[config.mk]
export PLATFORM = ihp-sg13g2
export DESIGN_NAME = bids22_host
export DESIGN_NICKNAME = d
export VERILOG_FILES = /design/src/rtl/bids22_pkg.sv /design/src/rtl/bids22_host.sv
export SDC_FILE = /design/constraint.sdc
export NUM_CORES = 1
export LEC_CHECK = 0
export CAP_MARGIN = 20
export CORE_MARGIN = 22
export CORE_UTILIZATION = 45
export CTS_BUF_LIST = sg13g2_buf_16
export DETAILED_ROUTE_END_ITERATION = 10
export DONT_BUFFER_PORTS = 1
export RECOVER_POWER = 100
export SLEW_MARGIN = 20
export SYNTH_ARGS = -nofsm -noshare
export SYNTH_HDL_FRONTEND = slang
export SYNTH_SLANG_ARGS = --single-unit
[constraint.sdc]
create_clock -name clk -period 4.7 [get_ports clk]
set_input_delay 0.47 -clock clk [delete_from_list [all_inputs] [get_ports clk]]
set_output_delay 0.47 -clock clk [all_outputs]
set_load 0.05 [all_outputs]
[src/rtl/bids22_pkg.sv]
// bids22_pkg: opcodes, winner codes, host states and constants shared by the
// auction-engine host sequencer.
package bids22_pkg;

    localparam logic [31:0] UNLOCK_KEY = 32'h0F0F0F0F;
    localparam int          DRAIN_MAX  = 1024;

    typedef enum logic [3:0] {
        NoOp       = 4'd0,
        Unlock     = 4'd1,
        Lock       = 4'd2,
        LoadX      = 4'd3,
        LoadY      = 4'd4,
        LoadZ      = 4'd5,
        SetXYZmask = 4'd6,
        SetTimer   = 4'd7,
        BidCharge  = 4'd8
    } op_e;

    typedef enum logic [1:0] {
        WIN_NONE = 2'd0,
        WIN_X    = 2'd1,
        WIN_Y    = 2'd2,
        WIN_Z    = 2'd3
    } winner_e;

    typedef enum logic [3:0] {
        S_IDLE,
        S_WAITRDY,
        S_UNLOCK,
        S_LOADX,
        S_LOADY,
        S_LOADZ,
        S_MASK,
        S_TIMER,
        S_COST,
        S_LOCK,
        S_CHECK,
        S_RUN,
        S_DRAIN,
        S_REPORT
    } host_state_e;

    // Several engine flags may be set at once; X outranks Y outranks Z.
    function automatic winner_e pick_winner(input logic x, input logic y, input logic z);
        return x ? WIN_X : y ? WIN_Y : z ? WIN_Z : WIN_NONE;
    endfunction

endpackage

[src/rtl/bids22_host.sv]
// bids22_host: accepts one round request, programs the auction engine with the
// unlock/load/lock command sequence, runs the round and reports the result.
module bids22_host
    import bids22_pkg::*;
#(
    parameter int DRAIN_MAX = bids22_pkg::DRAIN_MAX
) (
    input  logic        clk,
    input  logic        reset_n,
    input  logic        cfg_valid,
    output logic        cfg_ready,
    input  logic [31:0] cfg_xval,
    input  logic [31:0] cfg_yval,
    input  logic [31:0] cfg_zval,
    input  logic [2:0]  cfg_mask,
    input  logic [31:0] cfg_timer,
    input  logic [31:0] cfg_cost,
    input  logic [15:0] cfg_round_len,
    output logic [31:0] C_data,
    output logic [3:0]  C_op,
    output logic        C_start,
    input  logic        ready,
    input  logic [1:0]  err,
    input  logic        roundOver,
    input  logic [31:0] maxBid,
    input  logic        X_win,
    input  logic        Y_win,
    input  logic        Z_win,
    output logic        res_valid,
    output logic [31:0] res_maxBid,
    output logic [1:0]  res_winner,
    output logic [1:0]  res_err,
    output logic        res_timeout
);

    localparam logic [31:0] DRAIN_LIM = 32'(DRAIN_MAX);

    host_state_e state;
    logic [31:0] cnt;
    logic [31:0] xval, yval, zval, timer, cost;
    logic [2:0]  mask;
    logic [15:0] round_len;
    logic [31:0] run_len;
    logic        err_hit;

    assign run_len = (round_len == 16'd0) ? 32'd1 : {16'd0, round_len};
    // "Already unlocked" is the only tolerated engine complaint, and only as the Unlock response.
    assign err_hit = (state >= S_LOADX) && (state <= S_CHECK) && (err != 2'b00)
                   && !((state == S_LOADX) && (err == 2'b10));

    always_ff @(posedge clk or negedge reset_n) begin
        if (!reset_n) begin
            state       <= S_IDLE;
            cnt         <= 32'd0;
            cfg_ready   <= 1'b0;
            C_op        <= NoOp;
            C_data      <= 32'd0;
            C_start     <= 1'b0;
            res_valid   <= 1'b0;
            res_maxBid  <= 32'd0;
            res_winner  <= WIN_NONE;
            res_err     <= 2'b00;
            res_timeout <= 1'b0;
            xval        <= 32'd0;
            yval        <= 32'd0;
            zval        <= 32'd0;
            timer       <= 32'd0;
            cost        <= 32'd0;
            mask        <= 3'd0;
            round_len   <= 16'd0;
        end else begin
            res_valid <= 1'b0;
            if (err_hit) begin
                res_err   <= err;
                res_valid <= 1'b1;
                C_op      <= NoOp;
                C_data    <= 32'd0;
                state     <= S_REPORT;
            end else begin
                case (state)
                    S_IDLE: begin
                        if (cfg_valid && cfg_ready) begin
                            xval        <= cfg_xval;
                            yval        <= cfg_yval;
                            zval        <= cfg_zval;
                            mask        <= cfg_mask;
                            timer       <= cfg_timer;
                            cost        <= cfg_cost;
                            round_len   <= cfg_round_len;
                            res_maxBid  <= 32'd0;
                            res_winner  <= WIN_NONE;
                            res_err     <= 2'b00;
                            res_timeout <= 1'b0;
                            cfg_ready   <= 1'b0;
                            state       <= S_WAITRDY;
                        end else begin
                            cfg_ready <= 1'b1;
                        end
                    end
                    S_WAITRDY: begin
                        if (ready) begin
                            C_op   <= Unlock;
                            C_data <= UNLOCK_KEY;
                            state  <= S_UNLOCK;
                        end
                    end
                    S_UNLOCK: begin C_op <= LoadX;      C_data <= xval;           state <= S_LOADX; end
                    S_LOADX:  begin C_op <= LoadY;      C_data <= yval;           state <= S_LOADY; end
                    S_LOADY:  begin C_op <= LoadZ;      C_data <= zval;           state <= S_LOADZ; end
                    S_LOADZ:  begin C_op <= SetXYZmask; C_data <= {29'd0, mask};  state <= S_MASK;  end
                    S_MASK:   begin C_op <= SetTimer;   C_data <= timer;          state <= S_TIMER; end
                    S_TIMER:  begin C_op <= BidCharge;  C_data <= cost;           state <= S_COST;  end
                    S_COST:   begin C_op <= Lock;       C_data <= UNLOCK_KEY;     state <= S_LOCK;  end
                    S_LOCK:   begin C_op <= NoOp;       C_data <= 32'd0;          state <= S_CHECK; end
                    S_CHECK: begin
                        C_start <= 1'b1;
                        cnt     <= 32'd1;
                        state   <= S_RUN;
                    end
                    S_RUN: begin
                        if (cnt >= run_len) begin
                            C_start <= 1'b0;
                            cnt     <= 32'd1;
                            state   <= S_DRAIN;
                        end else begin
                            cnt <= cnt + 32'd1;
                        end
                    end
                    S_DRAIN: begin
                        if (roundOver) begin
                            res_maxBid <= maxBid;
                            res_winner <= pick_winner(X_win, Y_win, Z_win);
                            res_valid  <= 1'b1;
                            state      <= S_REPORT;
                        end else if (cnt == DRAIN_LIM) begin
                            res_timeout <= 1'b1;
                            res_winner  <= WIN_NONE;
                            res_maxBid  <= 32'd0;
                            res_valid   <= 1'b1;
                            state       <= S_REPORT;
                        end else if (cnt != 32'hFFFF_FFFF) begin
                            cnt <= cnt + 32'd1;
                        end
                    end
                    S_REPORT: begin
                        cfg_ready <= 1'b1;
                        state     <= S_IDLE;
                    end
                    default: state <= S_IDLE;
                endcase
            end
        end
    end

endmodule

[After elaboration in Yosys (flattened, before gate mapping)]
Index checks and enable logic that the tools add are counted.
Word-level totals
  output and inout port bits: 76
  input port bits: 221
  word-level logic and storage cells: 119
  bits in registers: 291
Operators by class
  muxes and demuxes: 44
  $add $sub $neg: 1
  eq/ne operators: 27
  bitwise logic cells: 1
  magnitude comparators: 3
  reduce and logical (&&, ||, !) cells: 25
Operator list (count)
  2-to-1 mux 32 bit: 9
  case mux 32 bit (9 select lines): 1
  case mux 32 bit (3 select lines): 1
  case mux 32 bit (2 select lines): 1
  case mux 4 bit (13 select lines): 1
  case mux 4 bit (9 select lines): 1
  adder 32 x 1 -> 32 bit (second input constant): 1
  == test 32 x 11 -> 1 bit (second input constant): 1
  >= comparator 32 x 16 -> 1 bit: 1
  2-to-1 mux 4 bit: 8
  != test 32 bit (second input constant): 1
  == test 4 bit (second input constant): 6
  == test 4 x 3 -> 1 bit (second input constant): 4
  logical NOT 16 bit: 1
  2-to-1 mux 16 bit: 1
  2-to-1 mux 2 bit: 8
  != test 2 bit (second input constant): 6
  != test 3 bit (second input constant): 4
  nonzero test 2 bit: 6
  AND reduction 5 bit: 2
  nonzero test 10 bit: 1
  2-to-1 mux 1 bit: 9
  == test 4 x 2 -> 1 bit (second input constant): 2
  AND reduction 4 bit: 2
  14 further kinds: 23

[Depth between registers and ports, before layout]
Gate-level depths: netlist of the first run.
  depth after elaboration: 6
  depth in mapped cells: 12

[Least setup slack after synthesis of the first run]
Ideal clock, no wire load.
  path type: in2reg
  start point: in err[0]
  end point: reg cnt[29]
  data arrival time: 1.521 ns
  stages: 10
  setup slack: 3.057 ns
  required time: 4.578 ns
  buffers on the path: 3
  cells stage by stage: nand3_1 -> a221oi_1 -> buf_2 -> nor4_1 -> nand2_2 -> or2_2 -> buf_8 -> buf_16 -> o21ai_1 -> o21ai_1
Between the ends
  longest elaborated chain between the ends: 6
  elaborated cells between the ends (all ways): 8
RTL lines
  start: declaration: RTL line bids22_host.sv:23  | input logic [1:0] err,
  == test 2 bit: RTL line bids22_host.sv:49  | && !((state == S_LOADX) && (err == 2'b10));
  logical AND 1 bit: RTL line bids22_host.sv:49
  logical NOT 1 bit: RTL line bids22_host.sv:49
  logical AND 1 bit *: RTL line bids22_host.sv:49
  inverter 1 bit (no source line) *
  AND reduction 5 bit (no source line) *
  end signal: assignment: RTL line bids22_host.sv:126  | cnt <= cnt + 32'd1;
  end signal: assignment: RTL line bids22_host.sv:142  | cnt <= cnt + 32'd1;
  end: declaration: RTL line bids22_host.sv:39  | logic [31:0] cnt;
Every way passes the cells marked *; elsewhere a longest branch is shown, timed or not.
A chain may end at the register's enable or synchronous reset.

[Final worst setup path of the first run]
  start point: reg state[1]
  end point: reg cnt[12]
Between the ends
  longest elaborated chain between the ends: 6
  elaborated cells between the ends (all ways): 18
RTL lines
  start: declaration: RTL line bids22_host.sv:38  | host_state_e state;
  start signal: assignment: RTL line bids22_host.sv:53  | state <= S_IDLE;
  start signal: assignment: RTL line bids22_host.sv:78  | state <= S_REPORT;
  start signal: assignment: RTL line bids22_host.sv:95  | state <= S_WAITRDY;
  >= comparator 4 x 2 -> 1 bit (tied with other cells): RTL line bids22_host.sv:48  | assign err_hit = (state >= S_LOADX) && (state <= S_CHECK) && (err != 2'b00)
  logical AND 1 bit (on tied branches): RTL line bids22_host.sv:48, bids22_host.sv:49
  logical AND 1 bit / logical NOT 1 bit (equally long branches): RTL line bids22_host.sv:48, bids22_host.sv:49
  logical AND 1 bit: RTL line bids22_host.sv:49
  inverter 1 bit (no source line)
  AND reduction 5 bit (no source line)
Parallel ways exist; a longest one is shown, timed or not.

==> results of run 1 <==
## synthesized netlist by cell type (all sizes together), types with 7 or more instances
library cell,n,area (sq um)
dfrbpq,291,14260
nor4,28,326.6
nor3,16,145.2
o21ai,101,916.3
xnor2,8,116.1
nand2b,31,281.2
a22oi,110,1193
nor2,47,344.7
nand3,56,508.0
mux2,175,3175
a21oi,36,326.6
inv,75,408.2
buf,112,1165
nand2,79,580.6
and2,20,181.4
or2,21,192.3
nand4,31,337.5
nor2b,25,226.8
and3,7,88.91
## per-layer routing
layer | GRT usage | vias to the layer above | part of all wire
Metal5 | 0 | - | 0
Metal3 | 0.1476 | 257 | 0.46
Metal2 | 0.2185 | 4685 | 0.51
Metal1 | - | 4892 | -
Metal4 | 0.001721 | 0 | 0.029
## registers in the layout, indices dropped and copies added, names as in the netlist
name         count
res_valid        1
round_len       16
zval            32
yval            32
C_start          1
cost            32
timer           32
C_op             4
state            4
C_data          32
res_maxBid      32
res_err          2
res_timeout      1
cnt             32
xval            32
cfg_ready        1
mask             3
res_winner       2
## area by class of cell
cell class,count,share of cell area
inverter,75,0.01511
sequential,291,0.5275
clock buffer,50,0.08393
multi-input combinational,813,0.3420
timing repair buffer,117,0.03142
## placed cells by master (no fill, tap or decap)
master | Yosys | final
a21oi_1 | 36 | 36
a221oi_1 | 5 | 5
or2_1 | 20 | 20
xor2_1 | 2 | 2
xnor2_1 | 8 | 8
nor3_1 | 16 | 16
nand3b_1 | 4 | 4
dfrbpq_1 | 291 | 291
mux2_1 | 175 | 175
and2_1 | 20 | 20
or4_1 | 3 | 3
nor2_1 | 46 | 47
nor4_1 | 26 | 26
nor4_2 | 2 | 2
nand4_1 | 31 | 31
or2_2 | 1 | 1
nand2_2 | 2 | 1
o21ai_1 | 101 | 101
nand2_1 | 77 | 78
inv_1 | 75 | 75
nand3_1 | 56 | 56
a22oi_1 | 110 | 110
a21o_1 | 3 | 3
and4_1 | 4 | 4
buf_1 | 73 | 117
and3_1 | 7 | 7
nand2b_1 | 31 | 31
nor2b_1 | 25 | 25
buf_16 | 2 | 50
or3_1 | 1 | 1
## worst max-delay path: stages (launching register included)
cell,delay (ns)
dfrbpq_1,0.22
buf_1,0.18
nand3_1,0.10
a221oi_1,0.55
nor4_1,0.23
nand2_1,0.19
or2_2,0.16
buf_1,0.18
buf_1,0.23
nand2_1,0.10
nand3_1,0.04
## power by group through the flow
stage	Clock [mW]	Combinational, mW	Sequential, mW
2_1_floorplan	0	1.57	5.40
3_3_place_gp	0	1.78	5.64
3_5_place_dp	0	1.83	5.64
4_1_cts	2.31	1.83	5.64
5_1_grt	2.40	2.04	5.71
6_report	2.29	1.83	5.62
## cells by family (layout without fill, tap and decap cells)
family | Yosys count | in the layout | synth area share
AO/OA/AOI/OAI | 255 | 255 | 0.1016
XOR/XNOR | 10 | 10 | 0.005789
buffers and inverters | 187 | 242 | 0.06274
flip-flops | 291 | 291 | 0.5685
multiplexers | 175 | 175 | 0.1266
AND/OR/NAND/NOR | 373 | 373 | 0.1347
## worst max-delay path by stage
stage | slack (ns) | to
detailed placement | 2.39 | C_data[1]
CTS | 2.39 | C_data[1]
global placement | 2.44 | C_data[1]
finish | 2.41 | cnt[12]
global route | 2.17 | cnt[12]
floorplan | 3.06 | cnt[29]
==> results.py, run 1 <==
metrics = {
    "clock_network": {
        "clk_path_buf_depth": 3,
        "cts_buffers": 46,
        "clockRootBuffer": "buf_16",
        "ctsHoldBuffers": 0,
        "cts_tree": "built",
        "clock_latency_ns": 0.26,
        "postCtsSetupBuffers": 0,
        "post_cts_resized": 0,
        "h-tree-depth": 3,
        "cts.sink_count": 291,
        "clk_pin_slew_ns": 0.02,
    },
    "critical_path": {
        "crit_path_start_kind": "register",
        "r2r_start": "state[1]",
        "crit_type": "reg2reg",
        "r2r_cells": 10,
        "critPathArrivalTime_ns": 2.43,
        "r2r-end": "cnt[12]",
        "cp.required_ns": 4.84,
        "ff2ff_setup_slack_ns": 2.41,
        "crit_fanout": 8,
        "critPathLaunch": "state[1]",
        "end_kind": "register",
    },
    "power_and_ir_drop": {
        "leakage_nw": 1942,
        "pwr-share-seq": 0.577,
        "irDropWorstVdd_mv": 4.132,
        "totalPowerFinal_mw": 9.744,
        "pwr-share-comb": 0.188,
        "clkPwrFrac": 0.235,
        "p_switching_mw": 2.553,
        "power_density_nw_per_um2": 360.6,
        "netSwitchingFraction": 0.2621,
        "internal_power_mw": 7.189,
    },
    "routing": {
        "routed_wl_mm": 55.11,
        "metal2Wirelength_mm": 28.09,
        "via_per_inst": 7.306,
        "drt_iter0_drc": 564,
        "via_count": 9834,
        "drc_errors": 0,
        "drtPass1Iterations": 4,
        "dr_wl_metal4_mm": 1.591,
        "wl_metal3_mm": 25.43,
        "wl_per_cell_um": 40.94,
        "ant_nets": 0,
    },
    "run_status": {
        "outcome": "completed",
    },
    "finish": {
        "syn_to_final_growth_pct": 7.756,
        "final_nets": 1565,
        "final_cell_area_sq_um": 27020,
        "postLayoutCoreUtil": 0.4893,
        "nFillCells": 3010,
        "multi_input_area_sq_um": 9243,
        "seq_area_sq_um": 14260,
        "diodes": 0,
        "fin_cells": 1346,
        "layout-drive-gt1-share": 0.04012,
    },
    "grt": {
        "grt_usage": 0.09010,
        "grt_max_degree": 292,
        "grt_pass1_vias": 9979,
        "grt_pass1_wl_mm": 78.90,
        "grt.overflow.total": 0,
        "antenna_found_initial": 0,
    },
    "floorplan": {
        "taps": 0,
        "ios": 297,
        "die_area_sq_um": 78440,
        "core-area_sq_um": 55230,
        "num_rows": 62,
        "start_util": 0.4540,
        "die_w_um": 280.1,
        "die_y_um": 280.1,
    },
    "worst_hold_path": {
        "hold_end": "round_len[5]",
        "hp-class": "in2reg",
        "hold_path_depth": 2,
        "hp-start": "cfg_round_len[5]",
    },
    "sta": {
        "drv_fanout": 0,
        "setup_viol": 0,
        "finalHoldViolations": 0,
        "fin_crit_sh": 0.4864,
        "worst_pin_slew_ns": 0.8339,
        "fin_worst_skew_ns": 0.006263,
        "slew_viol_final": 0,
        "post-route-worst-setup-slack_ns": 2.414,
        "relSlewSlack": 0.6674,
        "setup_tns_ns": 0,
        "rsz0062_at_grt": "false",
        "period_minus_slack_ns": 2.286,
        "timing.hold.ws_ns": 0.3059,
        "clock.fmax_mhz": 437.4,
    },
    "yosys": {
        "yosys_warnings": 1,
        "seq_area_frac_synth": 0.5685,
        "ys.flop_type": "dfrbpq_1",
        "synth.distinct_cells": 34,
        "ys_seq_elements": 291,
        "syn_inst": 1291,
        "synth.cell_area_sq_um": 25080,
        "syn_avg_cell_area_sq_um": 19.43,
        "synth_nets": 1512,
    },
    "placed_design": {
        "detailed_place.area_sq_um": 24760,
        "port_buffers": 0,
        "post-place-cells": 1296,
        "routabilityCongestion": 0.5628,
        "hpwl_mm": 42.20,
        "preCtsSetupSlack_ns": 2.390,
    },
    "run": {
        "max-cap-violations": 0,
    },
}
No activity file was read; power rests on OpenSTA's default activity.
==> run 2: changes to the inputs <==
==> constraint.sdc (replaced) <==
create_clock -name clk -period 2.3 [get_ports clk]
set_input_delay 0.23 -clock clk [delete_from_list [all_inputs] [get_ports clk]]
set_output_delay 0.23 -clock clk [all_outputs]
set_load 0.05 [all_outputs]
==> run 2 against run 1 <==
  * Cell count rose by 1.6%
  * Critical path depth fell by 1
  * Clock power up 110%
  * Wire length grew 0.59%
  * Sequential cell count unchanged
  * Non-clock buffer count up 22
  * Combinational power increased by 110%
  * Global-route usage about the same
  * Critical endpoint is now C_data[21]
  * Largest cell class unchanged
  * Largest power group unchanged
==> results.py, run 2 (synthesis results as in run 1) <==
metrics = {
    "run_status": {
        "outcome": "completed",
    },
    "finish": {
        "mostFrequentLayoutCell": "dfrbpq_1",
        "final_nets": 1587,
        "final_cell_mix": "dfrbpq_1, mux2_1, buf_1",
        "syn_to_final_growth_pct": 8.450,
        "diodes": 0,
        "final_cell_area_sq_um": 27200,
        "layout-drive-gt1-share": 0.04459,
        "nFillCells": 3008,
    },
    "critical_path": {
        "crit_type": "reg2reg",
        "ff2ff_setup_slack_ns": 0.23,
        "r2r_cells": 9,
        "crit_fanout": 8,
        "critPathArrivalTime_ns": 2.21,
        "cp.required_ns": 2.44,
        "end_kind": "register",
        "r2r-end": "C_data[21]",
        "r2r_start": "state[1]",
        "crit_path_start_kind": "register",
    },
    "floorplan": {
        "die_area_sq_um": 78440,
        "die_w_um": 280.1,
        "die_y_um": 280.1,
        "ios": 297,
        "num_rows": 62,
        "taps": 0,
        "start_util": 0.4540,
        "core-area_sq_um": 55230,
    },
    "sta": {
        "fin_worst_skew_ns": 0.008656,
        "finalHoldViolations": 0,
        "clock.fmax_mhz": 483.8,
        "setup_tns_ns": 0,
        "period_minus_slack_ns": 2.067,
        "slew_viol_final": 0,
        "fin_crit_sh": 0.8987,
        "rsz0062_at_grt": "false",
        "drv_fanout": 0,
        "post-route-worst-setup-slack_ns": 0.2330,
        "relSlewSlack": 0.7588,
        "setup_viol": 0,
        "worst_pin_slew_ns": 0.6048,
    },
    "power_and_ir_drop": {
        "p_switching_mw": 5.246,
        "internal_power_mw": 14.71,
        "pwr-share-comb": 0.190,
        "irDropWorstVdd_mv": 8.389,
        "leakage_nw": 1936,
        "pwr-share-seq": 0.574,
        "power_density_nw_per_um2": 734.0,
        "clkPwrFrac": 0.235,
        "netSwitchingFraction": 0.2628,
        "totalPowerFinal_mw": 19.96,
    },
    "placed_design": {
        "routabilityCongestion": 0.5635,
        "port_buffers": 0,
        "detailed_place.area_sq_um": 25010,
        "hpwl_mm": 42.70,
        "preCtsSetupSlack_ns": 0.3249,
    },
    "routing": {
        "drtPass1Iterations": 4,
        "routed_wl_mm": 55.43,
        "drt_iter0_drc": 643,
        "ant_nets": 0,
        "via_per_inst": 7.223,
        "drc_errors": 0,
        "via_count": 9881,
        "wl_per_cell_um": 40.52,
    },
    "grt": {
        "use_metal3": 0.1474,
        "metal4_usage": 0,
        "grt_max_degree": 292,
        "grt.busiest_layer": "Metal2",
        "grt_pass1_wl_mm": 79.26,
        "grt.overflow.total": 0,
        "grt_pass1_vias": 9992,
        "antenna_found_initial": 0,
        "metal2_usage": 0.2220,
        "grt_usage": 0.09042,
    },
    "clock_network": {
        "ctsHoldBuffers": 0,
        "cts_tree": "built",
        "postCtsSetupBuffers": 0,
        "cts_buffers": 46,
        "h-tree-depth": 3,
        "clk_path_buf_depth": 3,
        "clock_latency_ns": 0.26,
        "cts.sink_count": 291,
        "clk_pin_slew_ns": 0.02,
        "post_cts_resized": 0,
        "clockRootBuffer": "buf_16",
    },
    "run": {
        "max-cap-violations": 0,
    },
    "worst_hold_path": {
        "hold_path_depth": 2,
        "hp-start": "cfg_round_len[2]",
        "hold_end": "round_len[2]",
        "hp-class": "in2reg",
    },
}
==> run 2: cell count changes in the layout (fill, tap and decap cells not counted), sizes merged <==
cell / previous run / this run
buf: 167 / 189
==> run 2: area by class of cell <==
class,count,area [sq um],area share
flip-flops and latches,291,14260,0.5241
multi-input cells,813,9244,0.3399
clock buffers,50,2268,0.08339
repair buffers,139,1022,0.03756
inverters,75,408.2,0.01501
==> run 2: worst max-delay path by stage <==
stage | start | to | slack (ns) | cells after the start
6_report | state[1] | C_data[21] | 0.23 | 9
3_3_place_gp | state[1] | C_data[21] | 0.39 | 9
5_1_grt | state[1] | C_data[21] | 0.05 | 9
4_1_cts | state[1] | C_data[31] | 0.31 | 9
2_1_floorplan | cnt[7] | cnt[29] | 0.69 | 12
3_5_place_dp | state[0] | cnt[10] | 0.32 | 10
==> run 2: metrics by stage <==
| stage | utilization | instances | hold WS [ns] |
|---|---|---|---|
| 2_1_floorplan | - | 1291 | 0.2783 |
| 3_3_place_gp | 0.4528 | 1318 | 0.3070 |
| 3_5_place_dp | 0.4528 | 1318 | 0.3076 |
| 4_1_cts | 0.4939 | 1368 | 0.02474 |
| 5_1_grt | 0.4924 | 1368 | 0.03198 |
| 6_report | 0.4924 | 1368 | 0.06333 |
==> run 2: metal layers <==
metal / share of wire / wire length (um) / vias up
Metal5: 0 / 0 / -
Metal3: 0.46 / 25250 / 257
Metal4: 0.033 / 1847 / 0
Metal2: 0.51 / 28330 / 4680
Metal1: - / - / 4944
==> run 2: power by group through the flow <==
stage	clock [mW]	combinational [mW]	sequential, mW
final	4.70	3.80	11.5
after global routing	4.93	4.22	11.6
after CTS	4.74	3.80	11.5
after detailed placement	0	3.79	11.5
after global placement	0	3.69	11.5
after floorplan	0	3.20	11.0
==> run 2: critical path, cell delays in order, from the launching register on <==
cell,delay [ns]
dfrbpq_1,0.25
buf_1,0.20
or2_1,0.18
nor2_1,0.06
and2_1,0.10
a21oi_1,0.26
nor2b_1,0.44
buf_1,0.30
a22oi_1,0.10
inv_1,0.05
==> run 3: changes to the inputs <==
--- a/config.mk
+++ b/config.mk
@@ -5,6 +5,7 @@
 export SDC_FILE = /design/constraint.sdc
 export NUM_CORES = 1
 export LEC_CHECK = 0
+export ABC_AREA = 0
 export CAP_MARGIN = 20
 export CORE_MARGIN = 22
 export CORE_UTILIZATION = 45
@@ -12,6 +13,7 @@
 export DETAILED_ROUTE_END_ITERATION = 10
 export DONT_BUFFER_PORTS = 1
 export RECOVER_POWER = 100
+export SKIP_LAST_GASP = 1
 export SLEW_MARGIN = 20
 export SYNTH_ARGS = -nofsm -noshare
 export SYNTH_HDL_FRONTEND = slang
==> constraint.sdc (replaced) <==
create_clock -name clk -period 2.3 [get_ports clk]
set_input_delay 0.345 -clock clk [delete_from_list [all_inputs] [get_ports clk]]
set_output_delay 0.345 -clock clk [all_outputs]
set_load 0.05 [all_outputs]
==> run 3 against run 2 <==
  * Sequential cell count unchanged
  * Combinational power about the same
  * Clock power barely moved
  * First-iteration DRC count down 6.2%
  * Sequential power is essentially flat
  * Total power barely moved
  * Non-clock buffer count grew 1
  * Count of clock-buffer cells in the layout is the same
  * Worst setup slack improved by 0.033 ns
  * Global-route usage barely moved
  * Clock skew rose by 0.00097 ns
  * Critical endpoint is now cnt[12]
  * Largest cell class unchanged
  * Highest routed layer unchanged
==> results.py, run 3 (synthesis results as in run 1) <==
metrics = {
    "run_status": {
        "outcome": "completed",
    },
    "critical_path": {
        "critPathArrivalTime_ns": 2.18,
        "crit_type": "reg2reg",
        "end_kind": "register",
        "crit_fanout": 8,
        "crit_path_start_kind": "register",
        "cp.required_ns": 2.45,
    },
    "sta": {
        "fin_crit_sh": 0.8844,
        "setup_tns_ns": 0,
        "period_minus_slack_ns": 2.034,
        "rsz0062_at_grt": "false",
        "setup_viol": 0,
        "drv_fanout": 0,
        "slew_viol_final": 0,
        "post-route-worst-setup-slack_ns": 0.2659,
        "relSlewSlack": 0.7576,
        "finalHoldViolations": 0,
        "fin_worst_skew_ns": 0.009628,
        "worst_pin_slew_ns": 0.6078,
        "clock.fmax_mhz": 491.6,
    },
    "floorplan": {
        "die_y_um": 280.1,
        "core-area_sq_um": 55230,
        "ios": 297,
        "die_area_sq_um": 78440,
        "die_w_um": 280.1,
        "num_rows": 62,
        "start_util": 0.4540,
        "taps": 0,
    },
    "clock_network": {
        "clock_latency_ns": 0.27,
        "clk_pin_slew_ns": 0.03,
        "clk_path_buf_depth": 3,
        "cts.sink_count": 291,
        "postCtsSetupBuffers": 0,
        "ctsHoldBuffers": 0,
        "post_cts_resized": 0,
        "clockRootBuffer": "buf_16",
        "h-tree-depth": 3,
        "cts_buffers": 46,
        "cts_tree": "built",
    },
    "finish": {
        "mostFrequentLayoutCell": "dfrbpq_1",
        "diodes": 0,
        "fin_cells": 1369,
        "final_cell_mix": "dfrbpq_1, mux2_1, buf_1",
        "final_nets": 1588,
        "layout-drive-gt1-share": 0.04383,
        "syn_to_final_growth_pct": 8.494,
    },
    "placed_design": {
        "hpwl_mm": 42.68,
        "post-place-cells": 1319,
        "port_buffers": 0,
        "preCtsSetupSlack_ns": 0.3456,
        "routabilityCongestion": 0.5650,
    },
    "routing": {
        "via_count": 9940,
        "drc_errors": 0,
        "ant_nets": 0,
        "routed_wl_mm": 55.34,
        "drtPass1Iterations": 5,
        "drt_iter0_drc": 603,
        "via_per_inst": 7.261,
        "wl_per_cell_um": 40.42,
    },
    "grt": {
        "grt.overflow.total": 0,
        "grt_pass1_wl_mm": 80.02,
        "grt_usage": 0.09073,
        "antenna_found_initial": 0,
        "grt_pass1_vias": 10240,
        "grt_max_degree": 292,
    },
    "run": {
        "max-cap-violations": 0,
    },
    "power_and_ir_drop": {
        "power_density_nw_per_um2": 733.5,
        "leakage_nw": 1919,
        "irDropWorstVdd_mv": 12.65,
    },
    "worst_hold_path": {
        "hp-class": "in2reg",
    },
}
==> run 3: stage by stage <==
stage / area (sq um) / total power, mW / hold slack (ns) / util
floorplan: 25080 / 14.24 / 0.2783 / -
global placement: 24980 / 15.18 / 0.3077 / 0.4522
detailed placement: 24980 / 15.30 / 0.3086 / 0.4522
CTS: 27240 / 20.01 / 0.1364 / 0.4932
global route: 27210 / 20.79 / 0.1482 / 0.4926
finish: 27210 / 19.96 / 0.1815 / 0.4926
==> run 3: final timing paths <==
kind | end | slack [ns] | depth (start not counted) | start
max | cnt[12] | 0.27 | 10 | state[0]
min | round_len[4] | 0.18 | 2 | cfg_round_len[4]
max reg2reg | cnt[12] | 0.27 | 10 | state[0]
min reg2reg | zval[17] | 0.31 | 1 | zval[17]
max in group asynchronous | res_maxBid[17] | 1.65 | 0 | reset_n
min in group asynchronous | xval[13] | 0.24 | 0 | reset_n
==> run 3: area by class of cell <==
cell class | count | area [sq um]
clock buffers | 50 | 2268
fillers | 3079 | 28030
inverters | 75 | 408.2
multi-input cells | 813 | 9233
flip-flops and latches | 291 | 14260
repair buffers | 140 | 1043
==> run 3: metal layers <==
layer   global-route usage  up-vias  wire length [um]
Metal1                   -     4941                 -
Metal2              0.2206     4813             28970
Metal3              0.1478      186             25090
Metal4            0.002165        0              1275
Metal5                   0        -                 0
==> run 3: power by group <==
part	internal [mW]	switching, mW	total (mW)
clock network	3.16	1.54	4.70
registers	9.76	1.71	11.5
logic	1.80	1.99	3.79
total	14.7	5.24	20.0
==> run 3: critical path, stage by stage (launching register included) <==
cell and delay, ns:
dfrbpq_1 0.26, buf_1 0.17, a21o_1 0.18, a221oi_1 0.10, nor4_1 0.31, nand2_2 0.20, buf_2 0.17, buf_1 0.17
nor4_1 0.21, o21ai_1 0.08, nand3_1 0.05
